==> config.mk <==
export PLATFORM = asap7
export DESIGN_NAME = piso_shift_tx
export DESIGN_NICKNAME = d
export VERILOG_FILES = /design/src/rtl/piso_shift_tx_pkg.sv /design/src/rtl/piso_shift_tx_bit_counter.sv /design/src/rtl/piso_shift_tx.sv
export SDC_FILE = /design/constraint.sdc
export NUM_CORES = 1
export LEC_CHECK = 0
export ABC_AREA = 1
export BUFFER_PORTS_ARGS = -buffer_cell BUFx4_ASAP7_75t_R
export CELL_PAD_IN_SITES_DETAIL_PLACEMENT = 1
export CELL_PAD_IN_SITES_GLOBAL_PLACEMENT = 1
export CORE_MARGIN = 1
export CORE_UTILIZATION = 48
export CORNER = BC
export CTS_CLUSTER_SIZE = 16
export DETAILED_ROUTE_END_ITERATION = 10
export GPL_TIMING_DRIVEN = 0
export MAX_ROUTING_LAYER = M5
export PLACE_DENSITY_LB_ADDON = 0.1
export SLEW_MARGIN = 40
export SYNTH_ARGS = -nofsm -noshare
export SYNTH_HDL_FRONTEND = slang
export SYNTH_SLANG_ARGS = --single-unit
==> constraint.sdc <==
# times in ps, capacitances in fF
create_clock -name clk -period 483 [get_ports clk]
set_input_delay 48.3 -clock clk [delete_from_list [all_inputs] [get_ports clk]]
set_output_delay 48.3 -clock clk [all_outputs]
set_load 0.5 [all_outputs]
==> src/rtl/piso_shift_tx_pkg.sv <==
// Shared sequencing definitions for the serial shift blocks: FSM state
// encoding and the counter-width helper.
package piso_shift_tx_pkg;

    typedef enum logic {
        ST_IDLE  = 1'b0,
        ST_SHIFT = 1'b1
    } state_t;

    // Width of a counter that indexes n items; never narrower than one bit.
    function automatic int clog2_min1(input int n);
        return (n <= 1) ? 1 : $clog2(n);
    endfunction

endpackage

==> src/rtl/piso_shift_tx_bit_counter.sv <==
// Bit-position counter for a word in flight, with a registered terminal flag
// that is high while the last bit of the word is presented.
module piso_shift_tx_bit_counter
    import piso_shift_tx_pkg::*;
#(
    parameter int WIDTH = 8
) (
    input  logic clk,
    input  logic rst,
    input  logic clr,
    input  logic inc,
    output logic term
);

    localparam int CW = clog2_min1(WIDTH);
    localparam logic [CW-1:0] PENULT = CW'((WIDTH > 1) ? WIDTH - 2 : 0);

    logic [CW-1:0] cnt;

    // term is precomputed one step ahead so it is a flop output, and it drops
    // when the final bit is consumed so it never flags outside a word.
    always_ff @(posedge clk or negedge rst) begin
        if (!rst) begin
            cnt  <= '0;
            term <= 1'b0;
        end else if (clr) begin
            cnt  <= '0;
            term <= (WIDTH == 1);
        end else if (inc) begin
            cnt  <= term ? '0 : cnt + 1'b1;
            term <= (WIDTH > 1) && (cnt == PENULT);
        end
    end

endmodule

==> src/rtl/piso_shift_tx.sv <==
// Parallel-in serial-out transmitter: takes a word on valid/ready and shifts
// it out one bit per en tick with first/last framing strobes.
module piso_shift_tx
    import piso_shift_tx_pkg::*;
#(
    parameter int WIDTH     = 8,
    parameter bit LSB_FIRST = 1'b1
) (
    input  logic             clk,
    input  logic             rst,
    input  logic             en,
    input  logic             in_valid,
    input  logic [WIDTH-1:0] in_data,
    output logic             in_ready,
    output logic             sout,
    output logic             sout_valid,
    output logic             sout_first,
    output logic             sout_last,
    output logic             busy
);

    state_t           state, state_nxt;
    logic [WIDTH-1:0] shreg;
    logic             term;
    logic             load;
    logic             step;

    always_ff @(posedge clk or negedge rst) begin
        if (!rst) state <= ST_IDLE;
        else      state <= state_nxt;
    end

    // in_ready is gated by rst so nothing is offered while reset is held.
    always_comb begin
        state_nxt = state;
        in_ready  = 1'b0;
        step      = 1'b0;
        case (state)
            ST_IDLE: in_ready = rst;
            ST_SHIFT: begin
                step     = en;
                in_ready = rst & en & term;
                if (en && term && !in_valid) state_nxt = ST_IDLE;
            end
            default: state_nxt = ST_IDLE;
        endcase
        load = in_valid & in_ready;
        if (load) state_nxt = ST_SHIFT;
    end

    // Zero fill means the register is all zeros once the last bit leaves,
    // which keeps sout low whenever no word is in flight.
    always_ff @(posedge clk or negedge rst) begin
        if (!rst) begin
            shreg      <= '0;
            sout_first <= 1'b0;
        end else if (load) begin
            shreg      <= in_data;
            sout_first <= 1'b1;
        end else if (step) begin
            shreg      <= LSB_FIRST ? (shreg >> 1) : (shreg << 1);
            sout_first <= 1'b0;
        end
    end

    piso_shift_tx_bit_counter #(
        .WIDTH(WIDTH)
    ) u_cnt (
        .clk (clk),
        .rst (rst),
        .clr (load),
        .inc (step),
        .term(term)
    );

    assign sout       = LSB_FIRST ? shreg[0] : shreg[WIDTH-1];
    assign sout_valid = (state == ST_SHIFT);
    assign busy       = sout_valid;
    assign sout_last  = term;

endmodule

# Word level (Yosys, flattened, before mapping)
# Index checks and enable logic that the tools add are counted.
# classes
n_mux	14
reduce_logical	4
n_eq_ne	1
bitwise_logic	4
n_addsub	1
# op_table
cell	n
$mux 8	2
$mux 3	3
$mux 1	8
$add 3x1->3 const B	1
$and 1x1->1	3
$eq 3x3->1 const B	1
$logic_and 1x1->1	2
$pmux 1 s2	1
$reduce_bool 2->1	1
$logic_not 1->1	1
$not 1->1	1
# totals
elab_cells	29
inputBits	12
regBits	14

# Longest topological paths before layout
# Gate-level depths: netlist of the first run.
# depth
word_depth	5
ltp_mapped	8
mapped_depth_nobuf	7

# By module
# Synthesis of the first run repeated with hierarchy kept, for this count alone.
# hier_totals
cells_unflattened	117
area_unflattened_um2	14.784
# modules_own_cells
module	cells_each	n_inst	area_per_inst_um2
piso_shift_tx	90	1	11.022
piso_shift_tx_bit_counter	27	1	3.762

# Least setup slack after synthesis of the first run
# No wires, ideal clock.
# synth_timing
kind	register to register
startpoint	register state, in the netlist busy
endpoint	register u_cnt.term
path_buffers	1
period_less_slack_ps	163.1
stages_incl_launch_ff	7
setup_time_ps	15.5
required_ps	467.5
setup_slack_ps	319.9
arrival_ps	147.6
cell_sequence	DFFASRHQNx1 > INVx8 > OAI21x1 > NAND3x2 > BUFx12f > NAND2x1 > OAI21x1
# synth_between
elab_chain_cells	4
# synth_lines
element	line_no	text
from (decl)	piso_shift_tx.sv:22	state_t state, state_nxt;
from (signal assigned)	piso_shift_tx.sv:30	else state <= state_nxt;
$not 1->1	piso_shift_tx.sv:38	case (state)
$pmux 1 s2	piso_shift_tx.sv:38	
$and 1x1->1	piso_shift_tx.sv:47	load = in_valid & in_ready;
$mux 1 / $reduce_bool 2->1 (equally long branches)	--	
to (signal assigned)	piso_shift_tx_bit_counter.sv:28	term <= (WIDTH == 1);
to (signal assigned)	piso_shift_tx_bit_counter.sv:31	term <= (WIDTH > 1) && (cnt == PENULT);
to (decl)	piso_shift_tx_bit_counter.sv:12	output logic term
# Parallel ways exist; a longest one is shown, timed or not.
# A chain may end at the register's enable or synchronous reset.

# Final worst setup path of the first run
# layout_timing
startpoint	register u_cnt.term
endpoint	output in_ready
# layout_between
elab_chain_cells	2
# layout_lines
element	line_no	text
$and 1x1->1	piso_shift_tx.sv:42	in_ready = rst & en & term;
$pmux 1 s2	piso_shift_tx.sv:38	
to (decl)	piso_shift_tx.sv:14	output logic in_ready,
# No other way between the ends.

==> metrics.md, run 1 <==
| Metric | Value |
|---|---|
| Outcome | `finished clean` |
| Via count | `899` |
| Number of standard cells after synthesis | `98` |
| DIE AREA | `54.6 µm²` |
| Class of the tightest hold or removal check | `in -> async` |
| DR iter-0 viols | `18` |
| Number of buffers inserted by post-CTS setup repair | `0` |
| Average vias per placed instance | `5.32` |
| TritonRoute pass-1 iters | `2` |
| Number of ports placed on the die boundary | `18` |
| Core area | `27.4 µm²` |
| Row Count | `19` |
| Final Setup Violations | `0` |
| Number of routed nets with antenna violations | `0` |
| Clock power share | `12.9%` |
| Aggregate global routing overflow | `0` |
| Largest net degree at the start of global routing | `17` |
| Leakage power | `9.29 nW` |
| Die width | `7.39 µm` |
| Internal power component | `0.149 mW` |
| Cell accounting for the most synthesized area | `DFFASRHQNx1_ASAP7_75t_R` |
| Hold Vio Cnt, Final | `0` |
| Count of hold buffers inserted by post-cts repair | `0` |
| Sequential fraction of design power | `34.3%` |
| Number of global-route vias before repair | `920` |
| Critical Path Fanout Max | `5` |
| Mean post-synth cell area | `0.142 µm²` |
| Total wirelength of the detailed-routed design | `236 µm` |
| Clock slew at reported path FFs | `20 ps` |
| Top cells by area in the synthesized netlist | `DFFASRHQNx1_ASAP7_75t_R, AOI21x1_ASAP7_75t_R, NAND2x1_ASAP7_75t_R, NAND3x1_ASAP7_75t_R, NOR2x1_ASAP7_75t_R` |
| Fraction of layout instances using a drive strength above 1 | `29.8%` |
| Synth warn | `1` |
| TritonCTS clock tree | `built` |
| Input/output buffers | `16` |
| Yosys cell types | `25` |
| Area grow syn2layout | `26.5%` |
| Fraction of synthesized cell area taken by the top area cell type | `38.0%` |
| Crit path DAT | `155 ps` |
| Number of sinks handled by clock tree synthesis | `14` |
| Crit share post-route | `42.0%` |
| Power density over the cells | `14,300 mW/mm²` |
| Switching Share | `40.9%` |
| Power dissipated by switching net loads | `0.103 mW` |
| Crit path launch type | `flip-flop` |
| Level count of the clock H-tree | `1` |
| Starting density of the core | `50.9%` |
| Gates resized, CTS repair | `0` |
| Worst-case hold slack | `18.1 ps` |
| Number of buffers created by CTS | `3` |
| Residual DRC | `0` |
| Max-slew violation count | `0` |
| Post-synthesis sequential area ratio | `38.0%` |
| Final net count | `144` |
| Vertical extent of the die | `7.39 µm` |
| All-layer global routing usage | `8.33%` |
| Worst Setup Path Type | `reg -> out` |
| Slew Limit Headroom | `84.3%` |
| Max clock buf depth | `2` |
| Max Cap Violations | `0` |
| Final clock skew | `2.16 ps` |
| Register bit total from synthesis | `14` |
| Worst IR Drop VDD | `4.87 mV` |
| Estimated wirelength of the detail-placed design | `184 µm` |
| Gpl congestion | `0.492` |
| Setup repair after global routing missed its margin | `no` |
| Required time worst endpoint | `435 ps` |
| Total inserted antenna cells | `0` |
| Total negative slack for setup checks | `0 ps` |
| Number of cells on the worst reg-to-reg path | `6` |
| Logic pwr share | `52.8%` |
| Fraction of the core area covered by cells at the end of the flow | `64.4%` |
| Clock latency of the later-clocked register in the worst-skew pair | `32 ps` |
| Final critical delay including setup and external delays | `203 ps` |
| Master cell of the clock root buffer | `BUFx2_ASAP7_75t_R` |
| Critical Path Sink Type | `output pin` |
| First-pass GRT wire length | `418 µm` |
| Actual slew at the worst max-slew pin | `50.1 ps` |
| Netlist area before placement | `14.0 µm²` |
| FMAX | `4930 MHz` |
| Per-cell routed wire length | `1.40 µm` |
[worst max-delay path: stages (launching register included)]
cell and delay, ps:
DFFASRHQNx1_ASAP7_75t_R 59, INVx2_ASAP7_75t_R 16, NAND2x1_ASAP7_75t_R 9, AOI21x1_ASAP7_75t_R 16
BUFx4_ASAP7_75t_R 23
[through the flow]
| step | instance area (µm²) | std cells | setup slack, ps | power, mW |
|---|---|---|---|---|
| finish | 17.7 | 169 | 280 | 0.252 |
| global route | 17.7 | 169 | 273 | 0.263 |
| CTS | 17.7 | 169 | 279 | 0.255 |
| detailed placement | 17.3 | 165 | 293 | 0.222 |
| global placement | 17.3 | 165 | 295 | 0.221 |
| floorplan | 14.5 | 111 | 320 | 0.195 |
[cell families (layout without fill, tap and decap cells)]
group,Yosys count,after routing,share of synthesized area (%)
AO/OA/AOI/OAI,25,25,20.5
buffers and inverters,21,41,11.5
flip-flops,14,14,38.0
other,1,14,0.313
AND/OR/NAND/NOR,37,37,29.7
[cell usage after synthesis (all sizes together)]
master,number
TIEHI,1
AO21,5
NOR2,11
NAND2,13
DFFASRHQN,14
NAND3,7
AND3,3
BUF,5
INV,16
AOI21,11
OA31,1
OAI21,3
NOR3,2
OA21,4
AOI22,1
OR2,1
[layout by cell type (no fill, tap or decap)]
| cell type | synthesis | routed |
|---|---|---|
| AND3x1_ASAP7_75t_R | 3 | 3 |
| AO21x1_ASAP7_75t_R | 4 | 4 |
| AO21x2_ASAP7_75t_R | 1 | 1 |
| AOI21x1_ASAP7_75t_R | 11 | 11 |
| AOI22x1_ASAP7_75t_R | 1 | 1 |
| BUFx12f_ASAP7_75t_R | 1 | 1 |
| BUFx2_ASAP7_75t_R | 1 | 4 |
| BUFx3_ASAP7_75t_R | 1 | 1 |
| BUFx4_ASAP7_75t_R | 0 | 16 |
| BUFx6f_ASAP7_75t_R | 2 | 2 |
| BUFx8_ASAP7_75t_R | 0 | 1 |
| DFFASRHQNx1_ASAP7_75t_R | 14 | 14 |
| INVx1_ASAP7_75t_R | 12 | 12 |
| INVx2_ASAP7_75t_R | 2 | 2 |
| INVx5_ASAP7_75t_R | 1 | 1 |
| INVx8_ASAP7_75t_R | 1 | 1 |
| NAND2x1_ASAP7_75t_R | 11 | 11 |
| NAND2x2_ASAP7_75t_R | 2 | 2 |
| NAND3x1_ASAP7_75t_R | 6 | 6 |
| NAND3x2_ASAP7_75t_R | 1 | 1 |
| NOR2x1_ASAP7_75t_R | 11 | 11 |
| NOR3x1_ASAP7_75t_R | 2 | 2 |
| OA21x2_ASAP7_75t_R | 4 | 4 |
| OA31x2_ASAP7_75t_R | 1 | 1 |
| OAI21x1_ASAP7_75t_R | 3 | 3 |
| OR2x2_ASAP7_75t_R | 1 | 1 |
| TIEHIx1_ASAP7_75t_R | 1 | 14 |
[path summary, 6_finish.rpt]
check,startpoint,to,slack [ps]
setup / recovery,u_cnt.term$_DFFE_PN0P_,in_ready,280
hold / removal,rst,u_cnt.cnt[2]$_DFFE_PN0P_,18
setup reg to reg,busy$_DFF_PN0_,shreg[7]$_DFFE_PN0P_,306
hold reg to reg,shreg[7]$_DFFE_PN0P_,shreg[7]$_DFFE_PN0P_,38
max in group asynchronous,rst,u_cnt.term$_DFFE_PN0P_,452
min in group clk,in_data[5],shreg[5]$_DFFE_PN0P_,31
[cell type report]
cell class	instances	area, µm²
Inverter	16	0.889
Clock buffer	4	0.394
Tap cell	38	1.11
Tie cell	14	0.612
Buffer	5	0.714
Multi-Input combinational cell	62	7.00
Timing Repair Buffer	16	1.63
Sequential cell	14	5.31
Fill cell	208	9.77
[registers in the layout, summed over array words and instances (netlist names)]
signal      flops
shreg           8
u_cnt.cnt       3
u_cnt.term      1
busy            1
sout_first      1
[power groups by stage]
stage               Combinational, mW  Sequential [mW]  Clock [mW]
floorplan                       0.109           0.0861           0
global placement                0.133           0.0880           0
detailed placement              0.134           0.0881           0
CTS                             0.135           0.0869      0.0331
global route                    0.141           0.0879      0.0343
finish                          0.133           0.0866      0.0325
[routing by layer]
metal	track usage [%]	routed length, µm	part of all wire, %
M2	14.4	96	41
M3	12.1	116	49
M4	2.08	11	4.7
M5	2.94	12	5.1
M6	-	0	0
M7	-	0	0
Note: power is estimated with default switching activity, not from simulation.
==> run 2: changes to the inputs <==
--- a/config.mk
+++ b/config.mk
@@ -5,12 +5,12 @@
 export SDC_FILE = /design/constraint.sdc
 export NUM_CORES = 1
 export LEC_CHECK = 0
-export ABC_AREA = 1
+export ABC_AREA = 0
 export BUFFER_PORTS_ARGS = -buffer_cell BUFx4_ASAP7_75t_R
 export CELL_PAD_IN_SITES_DETAIL_PLACEMENT = 1
 export CELL_PAD_IN_SITES_GLOBAL_PLACEMENT = 1
 export CORE_MARGIN = 1
-export CORE_UTILIZATION = 48
+export CORE_UTILIZATION = 42
 export CORNER = BC
 export CTS_CLUSTER_SIZE = 16
 export DETAILED_ROUTE_END_ITERATION = 10
==> constraint.sdc (replaced) <==
# times in ps, capacitances in fF
create_clock -name clk -period 200 [get_ports clk]
set_input_delay 20 -clock clk [delete_from_list [all_inputs] [get_ports clk]]
set_output_delay 20 -clock clk [all_outputs]
set_load 0.5 [all_outputs]
==> metrics.md, run 2 <==
| Metric | Value |
|---|---|
| Via count | `879 (was 899)` |
| Top library cells by usage in the layout, fill and taps aside | `BUFx4_ASAP7_75t_R, AND3x1_ASAP7_75t_R, DFFASRHQNx1_ASAP7_75t_R, TIEHIx1_ASAP7_75t_R, AO21x1_ASAP7_75t_R (was BUFx4_ASAP7_75t_R, DFFASRHQNx1_ASAP7_75t_R, TIEHIx1_ASAP7_75t_R)` |
| Max-slew violation count | `0 (unchanged)` |
| M3 usage in global routing | `11.4% (was 12.1%)` |
| Worst Setup SP | `u_cnt.term$_DFFE_PN0P_ (unchanged)` |
| Master of the slowest instance on the critical path | `DFFASRHQNx1_ASAP7_75t_R (unchanged)` |
| Max clock buf depth | `2 (unchanged)` |
| Number of buffers inserted by post-CTS setup repair | `0 (unchanged)` |
| DIE AREA | `52.3 µm² (was 54.6 µm²)` |
| Estimated wirelength of the detail-placed design | `169 µm (was 184 µm)` |
| Largest stage delay, worst path | `62 ps (was 59 ps)` |
| Number of global-route vias before repair | `839 (was 920)` |
| Top cells by area in the synthesized netlist | `DFFASRHQNx1_ASAP7_75t_R, AND3x1_ASAP7_75t_R, AO21x1_ASAP7_75t_R, AOI21x1_ASAP7_75t_R, AND2x2_ASAP7_75t_R (was DFFASRHQNx1_ASAP7_75t_R, AOI21x1_ASAP7_75t_R, NAND2x1_ASAP7_75t_R, NAND3x1_ASAP7_75t_R, NOR2x1_ASAP7_75t_R)` |
| Overall power of the completed layout | `0.505 mW (was 0.252 mW)` |
| Row Count | `19 (unchanged)` |
| Final Setup Violations | `0 (unchanged)` |
| Input/output buffers | `17 (was 16)` |
| Outcome | `finished clean (unchanged)` |
| Family with the most delay on the worst path | `flip-flops (unchanged)` |
| Crit share post-route | `96.1%` |
| Core area | `26.6 µm² (was 27.4 µm²)` |
| Per-cell routed wire length | `1.53 µm (was 1.40 µm)` |
| Final clock skew | `1.56 ps (was 2.16 ps)` |
| Critical Path Sink Type | `output pin (unchanged)` |
| Crit path DAT | `172 ps (was 155 ps)` |
| Number of flip-flops under the largest register name | `8 (unchanged)` |
| Grt M4 use | `1.95% (was 2.08%)` |
| Average vias per placed instance | `5.71 (was 5.32)` |
| Max Cap Violations | `0 (unchanged)` |
| Async set-or-reset flop fraction in the synthesized netlist | `100% (unchanged)` |
| Top FF cell, synth | `DFFASRHQNx1_ASAP7_75t_R (unchanged)` |
| Global routing usage on M2 | `12.9% (was 14.4%)` |
| Aggregate global routing overflow | `0 (unchanged)` |
| First-pass GRT wire length | `384 µm (was 418 µm)` |
| Clock latency of the later-clocked register in the worst-skew pair | `31 ps (was 32 ps)` |
| Final critical delay including setup and external delays | `192 ps` |
| Layer carrying the most global-route usage | `M2 (unchanged)` |
| Post-synthesis sequential area ratio | `46.1% (was 38.0%)` |
| Critical Path Fanout Max | `10 (was 5)` |
| Cell accounting for the most synthesized area | `DFFASRHQNx1_ASAP7_75t_R (unchanged)` |
| Number of routed nets with antenna violations | `0 (unchanged)` |
| Slew Limit Headroom | `84.0% (was 84.3%)` |
| Setup repair after global routing missed its margin | `no (unchanged)` |
| Number of sinks handled by clock tree synthesis | `14 (unchanged)` |
| All-layer global routing usage | `7.86% (was 8.33%)` |
| Total negative slack for setup checks | `0 ps (unchanged)` |
| Filler cells | `220 (was 208)` |
| Register bit total from synthesis | `14 (unchanged)` |
| FF-to-FF Start | `u_cnt.term$_DFFE_PN0P_ (was busy$_DFF_PN0_)` |
| Actual slew at the worst max-slew pin | `51.3 ps (was 50.1 ps)` |
| Count of buffer and inverter cells on the critical path | `3 (was 2)` |
| Mean post-synth cell area | `0.140 µm² (was 0.142 µm²)` |
| Worst IR Drop VDD | `13.0 mV (was 4.87 mV)` |
| Clock slew at reported path FFs | `18 ps (was 20 ps)` |
| Worst Setup Path Type | `reg -> out (unchanged)` |
| Residual DRC | `0 (unchanged)` |
| Total inserted antenna cells | `0 (unchanged)` |
| Gpl congestion | `0.501 (was 0.492)` |
| Yosys cell types | `19 (was 25)` |
| TritonRoute pass-1 iters | `2 (unchanged)` |
| Register name with the most flops | `shreg (unchanged)` |
| DR iter-0 viols | `16 (was 18)` |
| FMAX | `5200 MHz` |
| Power density over the cells | `33,200 mW/mm² (was 14,300 mW/mm²)` |
| Class of the tightest hold or removal check | `in -> async (unchanged)` |
| Largest regs | `shreg x8, u_cnt.cnt x3 (unchanged)` |
| Level count of the clock H-tree | `1 (unchanged)` |
| Number of buffers created by CTS | `3 (unchanged)` |
| Vertical extent of the die | `7.23 µm (was 7.39 µm)` |
| Netlist area before placement | `11.5 µm² (was 14.0 µm²)` |
| Fraction of synthesized cell area taken by the top area cell type | `46.1% (was 38.0%)` |
| Die width | `7.23 µm (was 7.39 µm)` |
| Crit path launch type | `flip-flop (unchanged)` |
| TritonCTS clock tree | `built (unchanged)` |
| Hold Vio Cnt, Final | `0 (unchanged)` |
| Number of standard cells after synthesis | `82 (was 98)` |
| Commonest cells in the synthesized netlist | `AND3x1_ASAP7_75t_R, DFFASRHQNx1_ASAP7_75t_R, AO21x1_ASAP7_75t_R, INVx1_ASAP7_75t_R, AOI21x1_ASAP7_75t_R (was DFFASRHQNx1_ASAP7_75t_R, INVx1_ASAP7_75t_R, AOI21x1_ASAP7_75t_R, NAND2x1_ASAP7_75t_R, NOR2x1_ASAP7_75t_R)` |
| Synth warn | `1 (unchanged)` |
| Leakage power | `8.06 nW (was 9.29 nW)` |
| Commonest non-fill, non-tap cell in the layout | `BUFx4_ASAP7_75t_R (unchanged)` |
| Total wirelength of the detailed-routed design | `236 µm (unchanged)` |
| Largest net degree at the start of global routing | `19 (was 17)` |
| Starting density of the core | `43.3% (was 50.9%)` |
| Area grow syn2layout | `32.2% (was 26.5%)` |
| Final net count | `130 (was 144)` |
| Number of ports placed on the die boundary | `18 (unchanged)` |
| Master cell of the clock root buffer | `BUFx2_ASAP7_75t_R (unchanged)` |
| Critical path cell sequence | `INVx4, AO21x2, BUFx6f, AND2x2, BUFx4 (was INVx2, NAND2x1, AOI21x1, BUFx4)` |
| Required time worst endpoint | `180 ps (was 435 ps)` |
| Fraction of layout instances using a drive strength above 1 | `35.3% (was 29.8%)` |
==> run 2: changes by cell type after synthesis, moves of 3 or more <==
cell,previous run,this run
OAI21x1_ASAP7_75t_R,3,0
AND2x2_ASAP7_75t_R,0,5
AND3x1_ASAP7_75t_R,3,14
INVx1_ASAP7_75t_R,12,8
NOR2x1_ASAP7_75t_R,11,0
AOI21x1_ASAP7_75t_R,11,7
NAND3x1_ASAP7_75t_R,6,0
AO21x1_ASAP7_75t_R,4,11
NAND2x1_ASAP7_75t_R,11,2
==> run 2: metrics by stage <==
stage	cell area (µm²)	setup slack, ps	util (%)	cells	hold WS (ps)
2_1_floorplan	12.1	54.5	-	95	3.10
3_3_place_gp	14.9	43.3	56.1	150	29.4
3_5_place_dp	14.9	44.0	56.1	150	29.5
4_1_cts	15.2	7.33	57.2	154	1.84
5_1_grt	15.2	2.50	57.2	154	1.57
6_report	15.2	7.73	57.2	154	2.30
==> run 2: final timing paths <==
path,end,slack [ps],cells after the start
min in group clk,shreg[7]$_DFFE_PN0P_,7,2
hold reg to reg,sout_first$_DFFE_PN0P_,47,2
hold / removal,u_cnt.cnt[2]$_DFFE_PN0P_,2,2
setup / recovery,in_ready,8,5
max in group asynchronous,shreg[4]$_DFFE_PN0P_,186,2
setup reg to reg,u_cnt.cnt[2]$_DFFE_PN0P_,44,5
==> run 2: metal layers <==
layer,wire (µm),vias to the layer above,part of all wire [%]
M3,112,30,47
M6,0,0,0
M1,-,340,-
M5,13,0,5.5
M7,0,-,0
M4,14,12,5.9
M2,96,497,41
==> run 2: logic make-up (layout without fill, tap and decap cells) <==
| group | after synthesis | count (layout) | share of synthesized area (%) |
|---|---|---|---|
| AOI/OAI and AO/OA | 27 | 27 | 24.0 |
| other | 1 | 14 | 0.380 |
| and+or+nand+nor | 25 | 25 | 19.8 |
| buffers and inverters | 15 | 36 | 9.76 |
| DFF | 14 | 14 | 46.1 |
==> run 2: final cells by class <==
class,instances,area (µm²),share of cell area [%]
Multi-Input combinational cell,52,5.03,33.1
Buffer,6,0.685,4.51
Tap cell,38,1.11,7.29
Inverter,9,0.437,2.88
Tie cell,14,0.612,4.03
Timing Repair Buffer,18,1.81,11.9
Clock buffer,3,0.219,1.44
Sequential cell,14,5.31,34.9
==> run 2: timing repair <==
action / 4_1_cts / 5_1_grt
gates resized for setup: 0 / 0
hold buffers: 1 / 0
hold endpoints to repair: 14 / 0
setup endpoints to repair: 0 / 0
==> run 2: report_power, final <==
group          leakage, nW  internal, mW  switching, mW  total [mW]
Clock                0.130        0.0204         0.0331      0.0535
Combinational         6.28         0.144         0.0990       0.243
Sequential            1.65         0.168         0.0394       0.208
Total                 8.06         0.333          0.171       0.505
==> run 2: worst register-to-register path, stage delays in order (launching register included) <==
cell and delay (ps):
DFFASRHQNx1_ASAP7_75t_R 62, INVx4_ASAP7_75t_R 9, AO21x2_ASAP7_75t_R 22, NAND2x1_ASAP7_75t_R 16, BUFx6f_ASAP7_75t_R 19, OA21x2_ASAP7_75t_R 17
